Note: the PDK is modified. The flow below ran on ASAP7 with modified .lib files, in which the cells' delays, pin capacitances and power were randomly rescaled. The results are therefore not those of the original ASAP7. The other PDK files (.lef, .gds, wire RC) are unchanged.

==> src/rtl/piso_tx_pkg.sv <==
// piso_tx_pkg: state type and sizing constants shared by the PISO transmitter
package piso_tx_pkg;
  typedef enum logic [1:0] {IDLE, SHIFT, DONE} state_e;
  localparam int DEF_WIDTH = 8;
  localparam int CNT_W = $clog2(DEF_WIDTH + 2);
  function automatic int cnt_w(input int width);
    return $clog2(width + 2);
  endfunction
endpackage

==> src/rtl/piso_bit_cnt.sv <==
// piso_bit_cnt: frame bit counter with clear, enable and terminal-count flag
module piso_bit_cnt #(
  parameter int CW = 4,
  parameter int LAST = 7
) (
  input  logic clk,
  input  logic rst,
  input  logic clr_i,
  input  logic en_i,
  output logic last_o
);
  logic [CW-1:0] cnt_q, cnt_d;
  // clear wins over count; hold otherwise
  always_comb cnt_d = clr_i ? '0 : en_i ? cnt_q + 1'b1 : cnt_q;
  // count register
  always_ff @(posedge clk) cnt_q <= rst ? '0 : cnt_d;
  assign last_o = cnt_q == CW'(LAST);
endmodule

==> src/rtl/piso_tx_8b.sv <==
// piso_tx_8b: LSB-first parallel-to-serial transmitter; PISO_TX_PARITY_EN appends an even-parity bit
module piso_tx_8b
  import piso_tx_pkg::*;
#(
  parameter int WIDTH = DEF_WIDTH
) (
  input  logic             clk,
  input  logic             rst,
  input  logic [WIDTH-1:0] data_in,
  input  logic             load_valid,
  output logic             load_ready,
  output logic             sout,
  output logic             sout_valid,
  input  logic             sout_ready,
  output logic             busy,
  output logic             done
);
`ifdef PISO_TX_PARITY_EN
  localparam int FL = WIDTH + 1;
`else
  localparam int FL = WIDTH;
`endif
  state_e state_q, state_d;
  logic [FL-1:0] sh_q, sh_d, frame;
  logic accept, last;
`ifdef PISO_TX_PARITY_EN
  assign frame = {^data_in, data_in};
`else
  assign frame = data_in;
`endif
  assign accept = state_q == IDLE && load_valid;
  piso_bit_cnt #(.CW(cnt_w(WIDTH)), .LAST(FL - 1)) u_cnt (
    .clk   (clk),
    .rst   (rst),
    .clr_i (accept),
    .en_i  (state_q == SHIFT && sout_ready),
    .last_o(last)
  );
  // next state, shift register next value and Moore outputs
  always_comb begin
    state_d = state_q;
    sh_d = sh_q;
    load_ready = 1'b0;
    busy = 1'b0;
    sout_valid = 1'b0;
    sout = 1'b0;
    done = 1'b0;
    case (state_q)
      IDLE: begin
        load_ready = 1'b1;
        state_d = load_valid ? SHIFT : IDLE;
        sh_d = load_valid ? frame : sh_q;
      end
      SHIFT: begin
        busy = 1'b1;
        sout_valid = 1'b1;
        sout = sh_q[0];
        sh_d = sout_ready ? {1'b0, sh_q[FL-1:1]} : sh_q;
        state_d = sout_ready && last ? DONE : SHIFT;
      end
      DONE: begin
        busy = 1'b1;
        done = 1'b1;
        state_d = IDLE;
      end
      default: state_d = IDLE;
    endcase
  end
  // state and shift registers
  always_ff @(posedge clk) begin
    state_q <= rst ? IDLE : state_d;
    sh_q <= rst ? '0 : sh_d;
  end
endmodule

==> config.mk <==
export PLATFORM = asap7
export DESIGN_NAME = piso_tx_8b
export DESIGN_NICKNAME = d
export VERILOG_FILES = /design/src/rtl/piso_tx_pkg.sv /design/src/rtl/piso_bit_cnt.sv /design/src/rtl/piso_tx_8b.sv
export SDC_FILE = /design/constraint.sdc
export NUM_CORES = 1
export LEC_CHECK = 0
export BUFFER_PORTS_ARGS = -buffer_cell BUFx2_ASAP7_75t_R
export CAP_MARGIN = 20
export CORE_MARGIN = 1.5
export CORE_UTILIZATION = 30
export CORNER = TC
export CTS_CLUSTER_SIZE = 12
export DETAILED_ROUTE_END_ITERATION = 6
export PLACE_DENSITY = 0.59
export SYNTH_ARGS = -nofsm -noshare
export SYNTH_HDL_FRONTEND = slang
export SYNTH_HIERARCHICAL = 1
export SYNTH_MINIMUM_KEEP_SIZE = 0
export SYNTH_SLANG_ARGS = --single-unit
export TC_NLDM_LIB_FILES = /design/modified/asap7sc7p5t_AO_RVT_TT_nldm_211120.lib /design/modified/asap7sc7p5t_INVBUF_RVT_TT_nldm_220122.lib /design/modified/asap7sc7p5t_OA_RVT_TT_nldm_211120.lib /design/modified/asap7sc7p5t_SIMPLE_RVT_TT_nldm_211120.lib /design/modified/asap7sc7p5t_SEQ_RVT_TT_nldm_220123.lib
==> constraint.sdc <==
# times in ps, capacitances in fF
create_clock -name clk -period 310 [get_ports clk]
set_input_delay 31 -clock clk [delete_from_list [all_inputs] [get_ports clk]]
set_output_delay 31 -clock clk [all_outputs]
set_load 10 [all_outputs]
==> asap7_excerpts/config.mk <==
# Excerpt of asap7/config.mk
# The design's config.mk overrides what is set with ?=.
export DONT_USE_CELLS          = *x1p*_ASAP7* *xp*_ASAP7*
export DONT_USE_CELLS          += SDF* ICG*
export IO_PLACER_H             ?= M4
export IO_PLACER_V             ?= M5
export PLACE_DENSITY ?= 0.60
export MIN_ROUTING_LAYER       ?= M2
export MIN_CLK_ROUTING_LAYER   ?= M4
export MAX_ROUTING_LAYER       ?= M7
==> asap7_excerpts/tech.lef <==
# Excerpt of asap7/lef/asap7_tech_1x_201209.lef
LAYER M2
  TYPE ROUTING ;
  DIRECTION HORIZONTAL ;
  WIDTH 0.018 ;
  PITCH 0.045 0.036 ;
END M2
LAYER M3
  TYPE ROUTING ;
  DIRECTION VERTICAL ;
  PITCH 0.036 ;
  WIDTH 0.018 ;
END M3
LAYER M4
  TYPE ROUTING ;
  DIRECTION HORIZONTAL ;
  PITCH 0.048 ;
  WIDTH 0.024 ;
END M4
LAYER M5
  TYPE ROUTING ;
  DIRECTION VERTICAL ;
  PITCH 0.048 ;
  WIDTH 0.024 ;
END M5
LAYER M6
  TYPE ROUTING ;
  DIRECTION HORIZONTAL ;
  PITCH 0.064 ;
  WIDTH 0.032 ;
END M6
LAYER M7
  TYPE ROUTING ;
  DIRECTION VERTICAL ;
  PITCH 0.064 ;
  WIDTH 0.032 ;
  TYPE ROUTING ;
  DIRECTION VERTICAL ;
END M7
# Excerpt of asap7/lef/asap7sc7p5t_28_R_1x_220121a.lef
SITE asap7sc7p5t
  CLASS CORE ;
  SIZE 0.054 BY 0.270 ;
END asap7sc7p5t
==> asap7_excerpts/setRC.tcl <==
# Excerpt of asap7/setRC.tcl
# kohm/um and fF/um, for estimates until the routed wires are extracted.
set_layer_rc -layer M2 -resistance 4.62311E-02 -capacitance 1.84542E-01
set_layer_rc -layer M3 -resistance 3.63251E-02 -capacitance 1.53955E-01
set_layer_rc -layer M4 -resistance 2.03083E-02 -capacitance 1.89434E-01
set_layer_rc -layer M5 -resistance 1.93005E-02 -capacitance 1.71593E-01
set_layer_rc -layer M6 -resistance 1.18619E-02 -capacitance 1.76146E-01
set_layer_rc -layer M7 -resistance 1.25311E-02 -capacitance 1.47030E-01
set_wire_rc -signal -resistance 3.23151E-02 -capacitance 1.73323E-01
set_wire_rc -clock -resistance 5.13971E-02 -capacitance 1.44549E-01
==> asap7_excerpts/modified/cells.lib <==
/* modified .lib (not the original values) */
/* An excerpt, not the whole library; the values are the modified ones that the flow read. Cells:
   for some kinds of gate, the type with the most instances after synthesis of the first run. Some
   cells of the worst setup path after synthesis of the first run are included. Some of that path's
   arcs have their delay table, with only the index points near the path's slews and loads. The
   other tables are samples, cut to their first index points. Units and nominal conditions, the same
   in each file, are given once. Other cells, attributes and tables are omitted. */
/* /design/modified/asap7sc7p5t_AO_RVT_TT_nldm_211120.lib (modified) */
library (asap7sc7p5t_AO_RVT_TT_nldm_211120) {
  delay_model : table_lookup;
  capacitive_load_unit (1,ff);
  leakage_power_unit : "1pW";
  time_unit : "1ps";
  voltage_unit : "1V";
  nom_voltage : 0.7;
  lu_table_template (delay_template_7x7_x1) {
    variable_1 : input_net_transition;
    variable_2 : total_output_net_capacitance;
  }
  power_lut_template (power_template_7x7_x1) {
    variable_1 : input_transition_time;
    variable_2 : total_output_net_capacitance;
  }
  cell (AOI21x1_ASAP7_75t_R) {
    area : 0.11664;
    leakage_power () {
      value : 92.6801;
    }
    pin (Y) {
      direction : output;
      function : "(!A1 * !B) + (!A2 * !B)";
      max_capacitance : 23.04;
      timing () {
        related_pin : "A1";
        timing_sense : negative_unate;
        timing_type : combinational;
        cell_rise (delay_template_7x7_x1) {
          index_1 ("5, 10, 20");
          index_2 ("0.36, 0.72");
          values ( \
            "11.3491, 13.4715", \
            "13.0814, 15.1837", \
            "15.6662, 18.197" \
          );
        }
      }
      internal_power () {
        related_pin : "B";
        when : "(!A1 * !A2)";
        rise_power (power_template_7x7_x1) {
          index_1 ("5, 10, 20");
          index_2 ("0.36, 0.72, 1.44");
          values ( \
            "0.220682, 0.224115, 0.228305", \
            "0.215683, 0.219954, 0.223818", \
            "0.215455, 0.215402, 0.216743" \
          );
        }
      }
    }
    pin (A1) {
      direction : input;
      capacitance : 1.01239;
    }
    pin (A2) {
      direction : input;
      capacitance : 0.876593;
    }
    pin (B) {
      direction : input;
      capacitance : 1.03228;
    }
  }
}
/* /design/modified/asap7sc7p5t_INVBUF_RVT_TT_nldm_220122.lib (modified) */
library (asap7sc7p5t_INVBUF_RVT_TT_nldm_211120) {
  lu_table_template (delay_template_7x7_x1) {
    variable_1 : input_net_transition;
    variable_2 : total_output_net_capacitance;
  }
  power_lut_template (power_template_7x7_x1) {
    variable_1 : input_transition_time;
    variable_2 : total_output_net_capacitance;
  }
  cell (BUFx2_ASAP7_75t_R) {
    area : 0.0729;
    pin (Y) {
      direction : output;
      function : "A";
      max_capacitance : 92.16;
      timing () {
        related_pin : "A";
        timing_sense : positive_unate;
        timing_type : combinational;
        cell_rise (delay_template_7x7_x1) {
          index_1 ("5, 10");
          index_2 ("2.88, 5.76, 11.52, 23.04");
          values ( \
            "22.1343, 28.6648, 41.1673, 65.8507", \
            "24.0012, 30.6514, 43.0795, 67.7357" \
          );
        }
      }
    }
    pin (A) {
      direction : input;
      capacitance : 0.45948;
    }
  }
  cell (BUFx3_ASAP7_75t_R) {
    area : 0.08748;
    leakage_power () {
      value : 257.841;
    }
    pin (Y) {
      direction : output;
      function : "A";
      max_capacitance : 92.16;
    }
    pin (A) {
      direction : input;
      capacitance : 0.541447;
    }
  }
  cell (INVx1_ASAP7_75t_R) {
    area : 0.04374;
    leakage_power () {
      value : 30.1837;
    }
    pin (Y) {
      direction : output;
      function : "!A";
      max_capacitance : 46.08;
      timing () {
        related_pin : "A";
        timing_sense : negative_unate;
        timing_type : combinational;
        cell_rise (delay_template_7x7_x1) {
          index_1 ("10, 20, 40, 80");
          index_2 ("0.72, 1.44, 2.88, 5.76, 11.52");
          values ( \
            "8.1774, 10.9189, 16.2741, 27.0137, 48.355", \
            "10.8976, 14.3525, 19.8947, 30.51, 51.7393", \
            "14.7485, 19.4567, 26.5419, 37.5642, 58.7622", \
            "19.8188, 26.4359, 36.4163, 51.0604, 73.276" \
          );
        }
      }
      internal_power () {
        related_pin : "A";
        rise_power (power_template_7x7_x1) {
          index_1 ("5, 10");
          index_2 ("0.72, 1.44, 2.88");
          values ( \
            "0.133734, 0.137233, 0.139597", \
            "0.127861, 0.131162, 0.132173" \
          );
        }
      }
    }
    pin (A) {
      direction : input;
      capacitance : 0.632327;
    }
  }
}
/* /design/modified/asap7sc7p5t_OA_RVT_TT_nldm_211120.lib (modified) */
library (asap7sc7p5t_OA_RVT_TT_nldm_211120) {
  lu_table_template (delay_template_7x7_x1) {
    variable_1 : input_net_transition;
    variable_2 : total_output_net_capacitance;
  }
  cell (OA21x2_ASAP7_75t_R) {
    area : 0.10206;
    leakage_power () {
      value : 195.604;
    }
    pin (Y) {
      direction : output;
      function : "(A1 * B) + (A2 * B)";
      max_capacitance : 92.16;
      timing () {
        related_pin : "A1";
        timing_sense : positive_unate;
        timing_type : combinational;
        cell_rise (delay_template_7x7_x1) {
          index_1 ("5, 10, 20");
          index_2 ("1.44, 2.88");
          values ( \
            "23.9798, 28.1725", \
            "25.7088, 29.8987", \
            "29.4722, 33.5984" \
          );
        }
      }
    }
    pin (A1) {
      direction : input;
      capacitance : 0.582418;
    }
    pin (A2) {
      direction : input;
      capacitance : 0.614136;
    }
    pin (B) {
      direction : input;
      capacitance : 0.601287;
    }
  }
}
/* /design/modified/asap7sc7p5t_SIMPLE_RVT_TT_nldm_211120.lib (modified) */
library (asap7sc7p5t_SIMPLE_RVT_TT_nldm_211120) {
  lu_table_template (delay_template_7x7_x1) {
    variable_1 : input_net_transition;
    variable_2 : total_output_net_capacitance;
  }
  cell (AND2x2_ASAP7_75t_R) {
    area : 0.08748;
    leakage_power () {
      value : 152.782;
    }
    pin (Y) {
      direction : output;
      function : "(A * B)";
      max_capacitance : 92.16;
      timing () {
        related_pin : "A";
        timing_sense : positive_unate;
        timing_type : combinational;
        cell_rise (delay_template_7x7_x1) {
          index_1 ("5, 10, 20");
          index_2 ("1.44, 2.88, 5.76");
          values ( \
            "25.7043, 30.4441, 38.6792", \
            "27.3066, 32.0321, 40.2989", \
            "30.3603, 35.0777, 43.3234" \
          );
        }
      }
    }
    pin (A) {
      direction : input;
      capacitance : 0.488159;
    }
    pin (B) {
      direction : input;
      capacitance : 0.531585;
    }
  }
  cell (NAND2x1_ASAP7_75t_R) {
    area : 0.08748;
    pin (Y) {
      direction : output;
      function : "(!A) + (!B)";
      max_capacitance : 46.08;
      timing () {
        related_pin : "A";
        timing_sense : negative_unate;
        timing_type : combinational;
        cell_fall (delay_template_7x7_x1) {
          index_1 ("10, 20, 40");
          index_2 ("1.44, 2.88, 5.76");
          values ( \
            "13.3475, 18.4318, 28.4916", \
            "16.0319, 21.457, 31.5552", \
            "19.8971, 26.2387, 37.4264" \
          );
        }
      }
    }
    pin (A) {
      direction : input;
      capacitance : 0.831754;
    }
    pin (B) {
      direction : input;
      capacitance : 0.831878;
    }
  }
  cell (NAND2x2_ASAP7_75t_R) {
    area : 0.1458;
    leakage_power () {
      value : 215.316;
    }
    pin (Y) {
      direction : output;
      function : "(!A) + (!B)";
      max_capacitance : 92.16;
    }
    pin (A) {
      direction : input;
      capacitance : 1.61452;
    }
    pin (B) {
      direction : input;
      capacitance : 1.7132;
    }
  }
  cell (NOR2x1_ASAP7_75t_R) {
    area : 0.08748;
    leakage_power () {
      value : 58.2646;
    }
    pin (Y) {
      direction : output;
      function : "(!A * !B)";
      max_capacitance : 46.08;
      timing () {
        related_pin : "A";
        timing_sense : negative_unate;
        timing_type : combinational;
        cell_rise (delay_template_7x7_x1) {
          index_1 ("5, 10");
          index_2 ("0.72, 1.44");
          values ( \
            "11.3003, 14.7164", \
            "13.1311, 16.5741" \
          );
        }
      }
    }
    pin (A) {
      direction : input;
      capacitance : 0.921251;
    }
    pin (B) {
      direction : input;
      capacitance : 0.935806;
    }
  }
  cell (OR2x2_ASAP7_75t_R) {
    area : 0.08748;
    pin (Y) {
      direction : output;
      function : "(A) + (B)";
      max_capacitance : 92.16;
      timing () {
        related_pin : "A";
        timing_sense : positive_unate;
        timing_type : combinational;
        cell_rise (delay_template_7x7_x1) {
          index_1 ("80, 160");
          index_2 ("1.44, 2.88, 5.76");
          values ( \
            "31.9658, 34.9359, 40.1116", \
            "41.431, 44.6491, 49.9896" \
          );
        }
      }
    }
    pin (A) {
      direction : input;
      capacitance : 0.420575;
    }
    pin (B) {
      direction : input;
      capacitance : 0.432234;
    }
  }
  cell (OR4x1_ASAP7_75t_R) {
    area : 0.10206;
    leakage_power () {
      value : 64.8436;
    }
    pin (Y) {
      direction : output;
      function : "(A) + (B) + (C) + (D)";
      max_capacitance : 46.08;
    }
    pin (A) {
      direction : input;
      capacitance : 0.494825;
    }
    pin (B) {
      direction : input;
      capacitance : 0.45804;
    }
    pin (C) {
      direction : input;
      capacitance : 0.454655;
    }
    pin (D) {
      direction : input;
      capacitance : 0.470803;
    }
  }
}
/* /design/modified/asap7sc7p5t_SEQ_RVT_TT_nldm_220123.lib (modified) */
library (asap7sc7p5t_SEQ_RVT_TT_nldm_220123) {
  lu_table_template (delay_template_7x7) {
    variable_1 : input_net_transition;
    variable_2 : total_output_net_capacitance;
  }
  power_lut_template (passive_power_template_7x1) {
    variable_1 : input_transition_time;
  }
  cell (DFFHQNx1_ASAP7_75t_R) {
    area : 0.2916;
    leakage_power () {
      value : 252.711;
    }
    pin (QN) {
      direction : output;
      function : "IQN";
      max_capacitance : 46.08;
      timing () {
        related_pin : "CLK";
        timing_sense : non_unate;
        timing_type : rising_edge;
        cell_fall (delay_template_7x7) {
          index_1 ("5, 10, 20");
          index_2 ("0.72, 1.44, 2.88, 5.76");
          values ( \
            "41.3108, 46.0725, 53.6399, 64.9478", \
            "42.8931, 47.6535, 55.2216, 66.5299", \
            "45.8701, 50.6319, 58.1984, 69.5095" \
          );
        }
      }
    }
    pin (CLK) {
      direction : input;
      capacitance : 0.507968;
      internal_power () {
        when : "(!D * !QN)";
        fall_power (passive_power_template_7x1) {
          index_1 ("5, 10, 20");
          values ( \
            "0.487761, 0.484844, 0.47983" \
          );
        }
      }
    }
    pin (D) {
      direction : input;
      capacitance : 0.59794;
    }
    ff (IQN,IQNN) {
      clocked_on : "CLK";
      next_state : "!D";
    }
  }
}
# results with the modified .lib
After elaboration in Yosys (flattened, before gate mapping) --
Index checks and enable logic that the tools add are counted. Widths: inputs -> output; s select.
Operators by class: add/sub/neg operators 1, equality and inequality tests 5, mux-type cells 11, reductions and logical operators 8
Operator list (count):
- $mux 8 | 2
- $pmux 8 s2 | 1
- $mux 1 | 6
- $add 4x1->4 const B | 1
- $eq 4x3->1 const B | 1
- $ne 2x2->1 const B | 2
- $pmux 2 s2 | 1
- $reduce_or 2->1 | 2
- $logic_and 1x1->1 | 3
- $reduce_and 3->1 | 1
- $eq 2x1->1 const B | 1
- $eq 2x2->1 const B | 1
- $logic_not 2->1 | 1
- $mux 2 | 1
- $reduce_bool 2->1 | 1
Word-level totals: register bits after elaboration 14, input port bits 12, output and inout bits 5, word-level logic and storage cells 28

Logic depth before layout (Yosys ltp) --
Gate-level depths: netlist of the first run.
depth after elaboration 4, depth in mapped cells 6

Hierarchy --
The synthesis of the first run kept the hierarchy.
Modules (own cells, without submodules):
- piso_tx_8b | instances 1, cells an instance 55, area each 7.217 µm², seq. area each 2.916 µm²
- piso_bit_cnt | instances 1, cells an instance 24, area each 2.887 µm², seq. area each 1.166 µm²

Least setup slack after synthesis of the first run --
No wires, ideal clock.
path kind reg2out, from register state_q[0], to output port busy, data arrival time 215.5 ps, required time 279.0 ps, path slack 63.5 ps, stages on the path, launching flop included 6, path buffers 1, cell sequence DFFHQNx1 -> INVx1 -> NAND2x1 -> INVx1 -> OR2x2 -> BUFx2
On the way: longest elaborated chain between the ends 3
Ends and longest elaborated chain:
- start, declared | line piso_tx_8b.sv:23 | state_e state_q, state_d;
- start signal, assigned | line piso_tx_8b.sv:71 | state_q <= rst ? IDLE : state_d;
- $eq 2x1->1 or $eq 2x2->1 (tied branches) | line piso_tx_8b.sv:48 | case (state_q)
- $reduce_or 2->1 (no line) (*)
- $mux 1 (*) | line piso_tx_8b.sv:48
- end, declared | line piso_tx_8b.sv:15 | output logic busy,
Mark *: on every way between the ends. The rest lies on a longest branch, timed or not.

Worst setup path after layout of the first run --
Same ends and word-level chain as after synthesis.

The excerpt's cells in the synthesized netlist of the first run --
Cells by type:
- INVx1 | count 15, total area 0.656 µm²
- DFFHQNx1 | count 14, total area 4.082 µm²
- AOI21x1 | count 8, total area 0.933 µm²
- AND2x2 | count 4, total area 0.350 µm²
- NOR2x1 | count 4, total area 0.350 µm²
- OA21x2 | count 3, total area 0.306 µm²
- BUFx3 | count 3, total area 0.262 µm²
- BUFx2 | count 2, total area 0.146 µm²
- NAND2x2 | count 1, total area 0.146 µm²
- OR4x1 | count 1, total area 0.102 µm²
- NAND2x1 | count 1, total area 0.087 µm²
- OR2x2 | count 1, total area 0.087 µm²
- other types (10) | count 22, total area 2.595 µm²
- all cells | count 79, total area 10.104 µm²

Slew, load and delay along the worst setup path after synthesis of the first run --
No wires, ideal clock.
Start of the path: path kind reg2out, launch clock arrival 0.0 ps
Arc by arc:
- DFFHQNx1 | arc CLK -> QN, edge in and out rise -> fall, input transition 0.0 ps, fanout 4, output load 2.18 fF, arc delay 48.4 ps
- INVx1 | arc A -> Y, edge in and out fall -> rise, input transition 27.4 ps, fanout 4, output load 2.82 fF, arc delay 22.1 ps
- NAND2x1 | arc A -> Y, edge in and out rise -> fall, input transition 28.6 ps, fanout 3, output load 2.60 fF, arc delay 22.4 ps
- INVx1 | arc A -> Y, edge in and out fall -> rise, input transition 26.2 ps, fanout 3, output load 10.98 fF, arc delay 51.9 ps
- OR2x2 | arc A -> Y, edge in and out rise -> rise, input transition 92.4 ps, fanout 1, output load 0.46 fF, arc delay 31.4 ps
- BUFx2 | arc A -> Y, edge in and out rise -> rise, input transition 9.0 ps, fanout 1, output load 10.00 fF, arc delay 39.4 ps
At the end point: data arrival time 215.5 ps, required time 279.0 ps, path slack 63.5 ps

# results with the modified .lib
==> results of run 1 <==
-- final cells by class --
cell class / instances / area [sq um] / share of cell area (%)
clock buffers: 3 / 0.219 / 1.79
inverters: 15 / 0.656 / 5.36
well taps: 42 / 1.22 / 10.0
flip-flops and latches: 14 / 4.08 / 33.3
multi-input cells: 44 / 4.81 / 39.3
repair buffers: 17 / 1.25 / 10.2
-- critical path: stages (launching register included) --
cell      delay [ps]
DFFHQNx1          59
INVx1             21
NAND2x1           33
INVx1             19
OR2x2             21
BUFx2             37
-- synthesized netlist by cell type --
cell / instances
AND3x1: 4
NOR2x2: 1
DFFHQNx1: 14
BUFx2: 2
AND5x1: 2
AO21x2: 3
AND4x1: 1
OR3x1: 1
NAND2x1: 1
BUFx3: 3
AO21x1: 1
BUFx6f: 1
AOI21x1: 8
AO221x1: 7
OA21x2: 3
AND2x2: 4
OR4x1: 1
OR2x2: 1
AO32x1: 1
NOR2x1: 4
NAND2x2: 1
INVx1: 15
-- where the power goes --
group / internal (W) / switching [W] / leakage [nW]
clock network: 0.0000115 / 0.0000166 / 0.258
logic: 0.00000957 / 0.0000135 / 5.21
registers: 0.0000490 / 0.00000238 / 3.45
-- how the worst max path moves through the flow --
| stage | endpoint | slack, ps |
|---|---|---|
| after floorplan | busy | 63 |
| after global placement | u_cnt/cnt_q[2]$_SDFFE_PP0P_ | 49 |
| after detailed placement | u_cnt/cnt_q[2]$_SDFFE_PP0P_ | 46 |
| after CTS | busy | 41 |
| after global routing | busy | 32 |
| final | busy | 42 |
-- sequential cells by signal, indices dropped and copies added (netlist names) --
name and cells:
u_cnt/cnt_q 4, state_q 2, sh_q 8
-- routing by layer --
layer	wire length [um]	up-vias	track usage (%)
M5	11	0	1.04
M1	-	298	-
M4	15	9	2.18
M3	69	38	4.42
M2	74	361	6.94
M6	0	0	0
M7	0	-	0
-- kinds of logic after synthesis --
logic type / Yosys count
compound gates: 23
buf+inv: 21
flops: 14
simple gates: 21
-- stage by stage --
step                      area [sq um]  hold WS, ps  total power (W)
after floorplan                   10.1         38.0        0.0000720
after global placement            12.0         52.4        0.0000765
after detailed placement          12.0         53.3        0.0000767
after CTS                         12.2         12.8         0.000104
after global routing              12.2         12.0         0.000106
final                             12.2         12.7         0.000103
==> summary.txt, run 1 <==
Worst Reg-to-Reg Cells - 4
CTS buffer count - 3
FMAX - 3.74 GHz
Fraction of final layout cells sized beyond drive strength 1 - 35.5%
Root buffer cell - BUFx2
Synth Register Bits - 14
Port Buffers - 16
Fillers - 171
# rows - 21
First-pass GRT wire length - 286 um
Adder-cell share of the synthesized area - 0%
Final Hold Violating Endpoints - 0
Cell area after synthesis - 10.1 sq um
Commonest non-fill, non-tap cells in the layout - BUFx2 (19), INVx1 (15), DFFHQNx1 (14), AOI21x1 (8), AO221x1 (7)
Unrepaired setup endpoints after global routing - no
Post-Syn Nets - 91
Number of global-route vias before repair - 657
Post-cts resize count - 0
Leading area contributor after synthesis - DFFHQNx1
Placed instance count - 132
Finish-stage setup viols - 0
Max Clock Skew - 3.29 ps
Reg2reg start - state_q[0]$_SDFF_PP0_
Avg Cell Area, Syn - 0.128 sq um
Power Dens Cells - 8380 nW/um^2
DRT Pass-1 Iters - 3
Status - finished, final reports clean
Netlist cell types - 22
Clk slew on worst S/H paths - 28 ps
Critical Path Fanout Max - 4
Detailed Route WL - 169 um
Synth-to-Final Area Change - 21.2%
Final nets - 107
Setup crit start - state_q[0]$_SDFF_PP0_
Worst slack at placement - 45.7 ps
Total GRT Usage - 2.93%
Deepest clock path buffer count - 2
Min Clock Period, post-route - 268 ps
YS warnings - 33
Routed via count - 706
WL/cell - 1.25 um
Simple-gate portion of the synthesized area - 20.2%
Vias/cell - 5.23
I/O pin total - 17
Crit path kind - flop to primary output
Drc violations - 0
Flop2flop setup slack - 45 ps
Initial DRC count - 11
Ranking of synthesized cells by area - DFFHQNx1 (40%), AO221x1 (10%), AOI21x1 (9.2%)
Fin worst setup slack - 42.4 ps
ANT cells - 0
GPL Wtd Cong - 0.457
Number of nets with antenna violations after detailed routing - 0
Gr ovfl total - 0
FF-to-FF End - u_cnt/cnt_q[2]$_SDFFE_PP0P_
Type of origin of the critical path - flop
Setup TNS - 0 ps
Die X - 8.80 um
Data required time of the worst path - 279 ps
Seq/Total Area, Yosys - 40.4%
Largest net degree at the start of global routing - 13
Max Cap Viol - 0
Initial Util - 30.8%
Clock sinks - 14
Non-Filler Instances - 135
Core Region - 32.8 sq um
H-tree depth - 1
Worst endpoint data arrival time - 237 ps
Clk Latency, worst-skew pair - 45 ps
Worst hold path class - primary input to flop
Compound-gate portion of the synthesized area - 27.4%
Fin crit share - 86.3%
Core Util, Final - 37.4%
Max transition margin - 71.0%
Post-CTS Hold Buffers - 0
Leak pwr - 8.91 nW
Top cell type's share of synthesized area - 40.4%
Worst slew pin tran - 92.9 ps
DIE HEIGHT - 8.80 um
CTS tree - done
Largest family of logic cells by synthesized area - compound AO/OA/AOI/OAI gates
Mapped Cells - 79
# Post-CTS Setup Buffers - 0
Commonest non-fill, non-tap cell in the layout - BUFx2
Xor/xnor share of the synthesized area - 0%
Hold Crit Depth - 2
HP Start - sout_ready
Worst vdd ir - 0.00585 V
DP HPWL - 135 um
Hold EP - state_q[1]$_SDFF_PP0_
Setup crit end kind - primary output
Final Slew Violations - 0
Total Die Area - 77.5 sq um
Note: power is estimated with default switching activity, not from simulation.
==> run 2, diff against run 1 <==
--- a/config.mk
+++ b/config.mk
@@ -5,6 +5,7 @@
 export SDC_FILE = /design/constraint.sdc
 export NUM_CORES = 1
 export LEC_CHECK = 0
+export ABC_AREA = 1
 export BUFFER_PORTS_ARGS = -buffer_cell BUFx2_ASAP7_75t_R
 export CAP_MARGIN = 20
 export CORE_MARGIN = 1.5
@@ -12,7 +13,7 @@
 export CORNER = TC
 export CTS_CLUSTER_SIZE = 12
 export DETAILED_ROUTE_END_ITERATION = 6
-export PLACE_DENSITY = 0.59
+export PLACE_DENSITY = 0.58
 export SYNTH_ARGS = -nofsm -noshare
 export SYNTH_HDL_FRONTEND = slang
 export SYNTH_HIERARCHICAL = 1
# results with the modified .lib
==> summary.txt, run 2 <==
Top cell type's share of synthesized area - 30.8%
Detailed Route WL - 207 um
Synth-to-Final Area Change - 20.1%
Status - finished, final reports clean
Clk Latency, worst-skew pair - 47 ps
Crit path kind - flop to primary output
Register name with the most flops - sh_q
Max Cap Viol - 0
Worst vdd ir - 0.00173 V
Clock sinks - 14
CTS buffer count - 3
Leak pwr - 11.9 nW
Fillers - 226
Worst endpoint data arrival time - 257 ps
Commonest non-fill, non-tap cell in the layout - OAI21x1
Min Clock Period, post-route - 288 ps
Type of origin of the critical path - flop
Number of nets with antenna violations after detailed routing - 0
DIE HEIGHT - 9.65 um
Worst slew pin tran - 87.6 ps
GPL Wtd Cong - 0.479
Deepest clock path buffer count - 2
First-pass GRT wire length - 366 um
Crit-path cells - INVx4 -> NOR2x2 -> INVx3 -> NOR2x1 -> BUFx2
I/O pin total - 17
Worst hold path class - primary input to flop
Final nets - 135
Data required time of the worst path - 279 ps
Gr ovfl total - 0
Slowest-stage cell, CP - DFFHQNx2
ANT cells - 0
Kind of cell adding the most delay to the critical path - buffers and inverters
Leading area contributor after synthesis - DFFHQNx1
Top_reg_cell synth - DFFHQNx1
Regs by FF count - sh_q (8), u_cnt/cnt_q (4), state_q (2)
Core Util, Final - 37.3%
Commonest non-fill, non-tap cells in the layout - OAI21x1 (23), BUFx2 (19), INVx1 (17), DFFHQNx1 (13), NOR2x2 (12)
Initial Util - 31.1%
Post-synthesis async set-or-reset flop share - 0%
CTS tree - done
Die X - 9.65 um
Largest register FFs - 8
Drc violations - 0
Largest net degree at the start of global routing - 10
Ranking of synthesized cells by area - DFFHQNx1 (31%), OAI21x1 (20%), NOR2x2 (13%)
Setup crit end kind - primary output
Power Dens Cells - 8880 nW/um^2
Critical Path Fanout Max - 9
Routed via count - 831
Post-CTS Hold Buffers - 0
Cell area after synthesis - 13.3 sq um
Setup TNS - 0 ps
Synth top cells by count - OAI21x1 (23), INVx1 (17), DFFHQNx1 (14)
Initial DRC count - 1
Seq/Total Area, Yosys - 30.8%
Total Die Area - 93.1 sq um
Post-Syn Nets - 116
DP HPWL - 179 um
Max Clock Skew - 4.50 ps
Vias/cell - 4.89
Fraction of final layout cells sized beyond drive strength 1 - 37.7%
Count leader, synth - OAI21x1
Number of global-route vias before repair - 868
Final Slew Violations - 0
Slowest stage delay, CP - 80 ps
Max transition margin - 72.6%
# rows - 24
YS warnings - 33
Clk slew on worst S/H paths - 32 ps
Synth Register Bits - 14
Avg Cell Area, Syn - 0.128 sq um
Port Buffers - 16
Total GRT Usage - 3.12%
FMAX - 3.47 GHz
Netlist cell types - 20
Total power - 0.000141 W
WL/cell - 1.22 um
Crit path buf inv count - 3
H-tree depth - 1
Mapped Cells - 104
Final Hold Violating Endpoints - 0
DRT Pass-1 Iters - 2
Unrepaired setup endpoints after global routing - no
Fin crit share - 93.0%
Root buffer cell - BUFx2
Finish-stage setup viols - 0
Core Region - 42.7 sq um
## run 2: logic make-up (layout without fill, tap and decap cells)
| group | Yosys count | after routing | synth area share (%) |
|---|---|---|---|
| and+or+nand+nor | 42 | 42 | 37.1 |
| AOI/OAI and AO/OA | 24 | 24 | 21.3 |
| DFF | 14 | 14 | 30.8 |
| buffers and inverters | 24 | 42 | 10.8 |
## run 2: path summary, 6_finish.rpt
| kind | from | to | slack (ps) | depth (start not counted) |
|---|---|---|---|---|
| worst min-delay path | rst | state_q[0]$_SDFF_PP0_ | 5 | 2 |
| worst min register to register | sh_q[7]$_SDFFE_PP0P_ | sh_q[7]$_SDFFE_PP0P_ | 66 | 2 |
| worst max-delay path | state_q[1]$_SDFF_PP0_ | sout | 22 | 5 |
| worst max register to register | state_q[0]$_SDFF_PP0_ | u_cnt/cnt_q[3]$_SDFFE_PP0P_ | 66 | 8 |
## run 2: metrics by stage
step / hold slack (ps) / instance area, sq um / instances / worst slack [ps]
2_1_floorplan: 29.1 / 13.3 / 104 / 56.6
3_3_place_gp: 60.3 / 15.6 / 166 / 64.1
3_5_place_dp: 60.4 / 15.6 / 166 / 61.2
4_1_cts: 3.50 / 15.9 / 170 / 9.12
5_1_grt: 2.42 / 15.9 / 170 / 9.08
6_report: 4.52 / 15.9 / 170 / 21.6
## run 2: worst reg2reg max path, delay by kind of cell, from the launching register on
family | cells | stage delay [ps]
simple gates | 4 | 86
buf+inv | 4 | 76
flops | 1 | 74
## run 2: where the power goes
group          internal [W]  leakage (nW)  switching (W)
clock network     0.0000211         0.516      0.0000188
logic             0.0000164          7.85      0.0000307
registers         0.0000503          3.51     0.00000412
## run 2: area by class of cell
| type | instances | area [sq um] | area share, % |
|---|---|---|---|
| Multi-Input combinational cell | 66 | 7.76 | 48.7 |
| Inverter | 21 | 1.06 | 6.68 |
| Sequential cell | 14 | 4.10 | 25.7 |
| Clock buffer | 4 | 0.365 | 2.29 |
| Timing Repair Buffer | 17 | 1.25 | 7.87 |
| Tap cell | 48 | 1.40 | 8.78 |
## run 2: layer usage
metal | up-vias | track usage (%) | routed length [um]
M7 | - | 0 | 0
M6 | 0 | 0 | 0
M5 | 0 | 1.26 | 9
M4 | 11 | 1.76 | 13
M3 | 22 | 5.78 | 92
M2 | 443 | 6.49 | 90
M1 | 355 | - | -
## run 2: timing repair
| action | 4_1_cts | 5_1_grt |
|---|---|---|
| setup buffers | 0 | 0 |
| gates resized for setup | 0 | 1 |
| endpoints found under the setup margin | 0 | 1 |
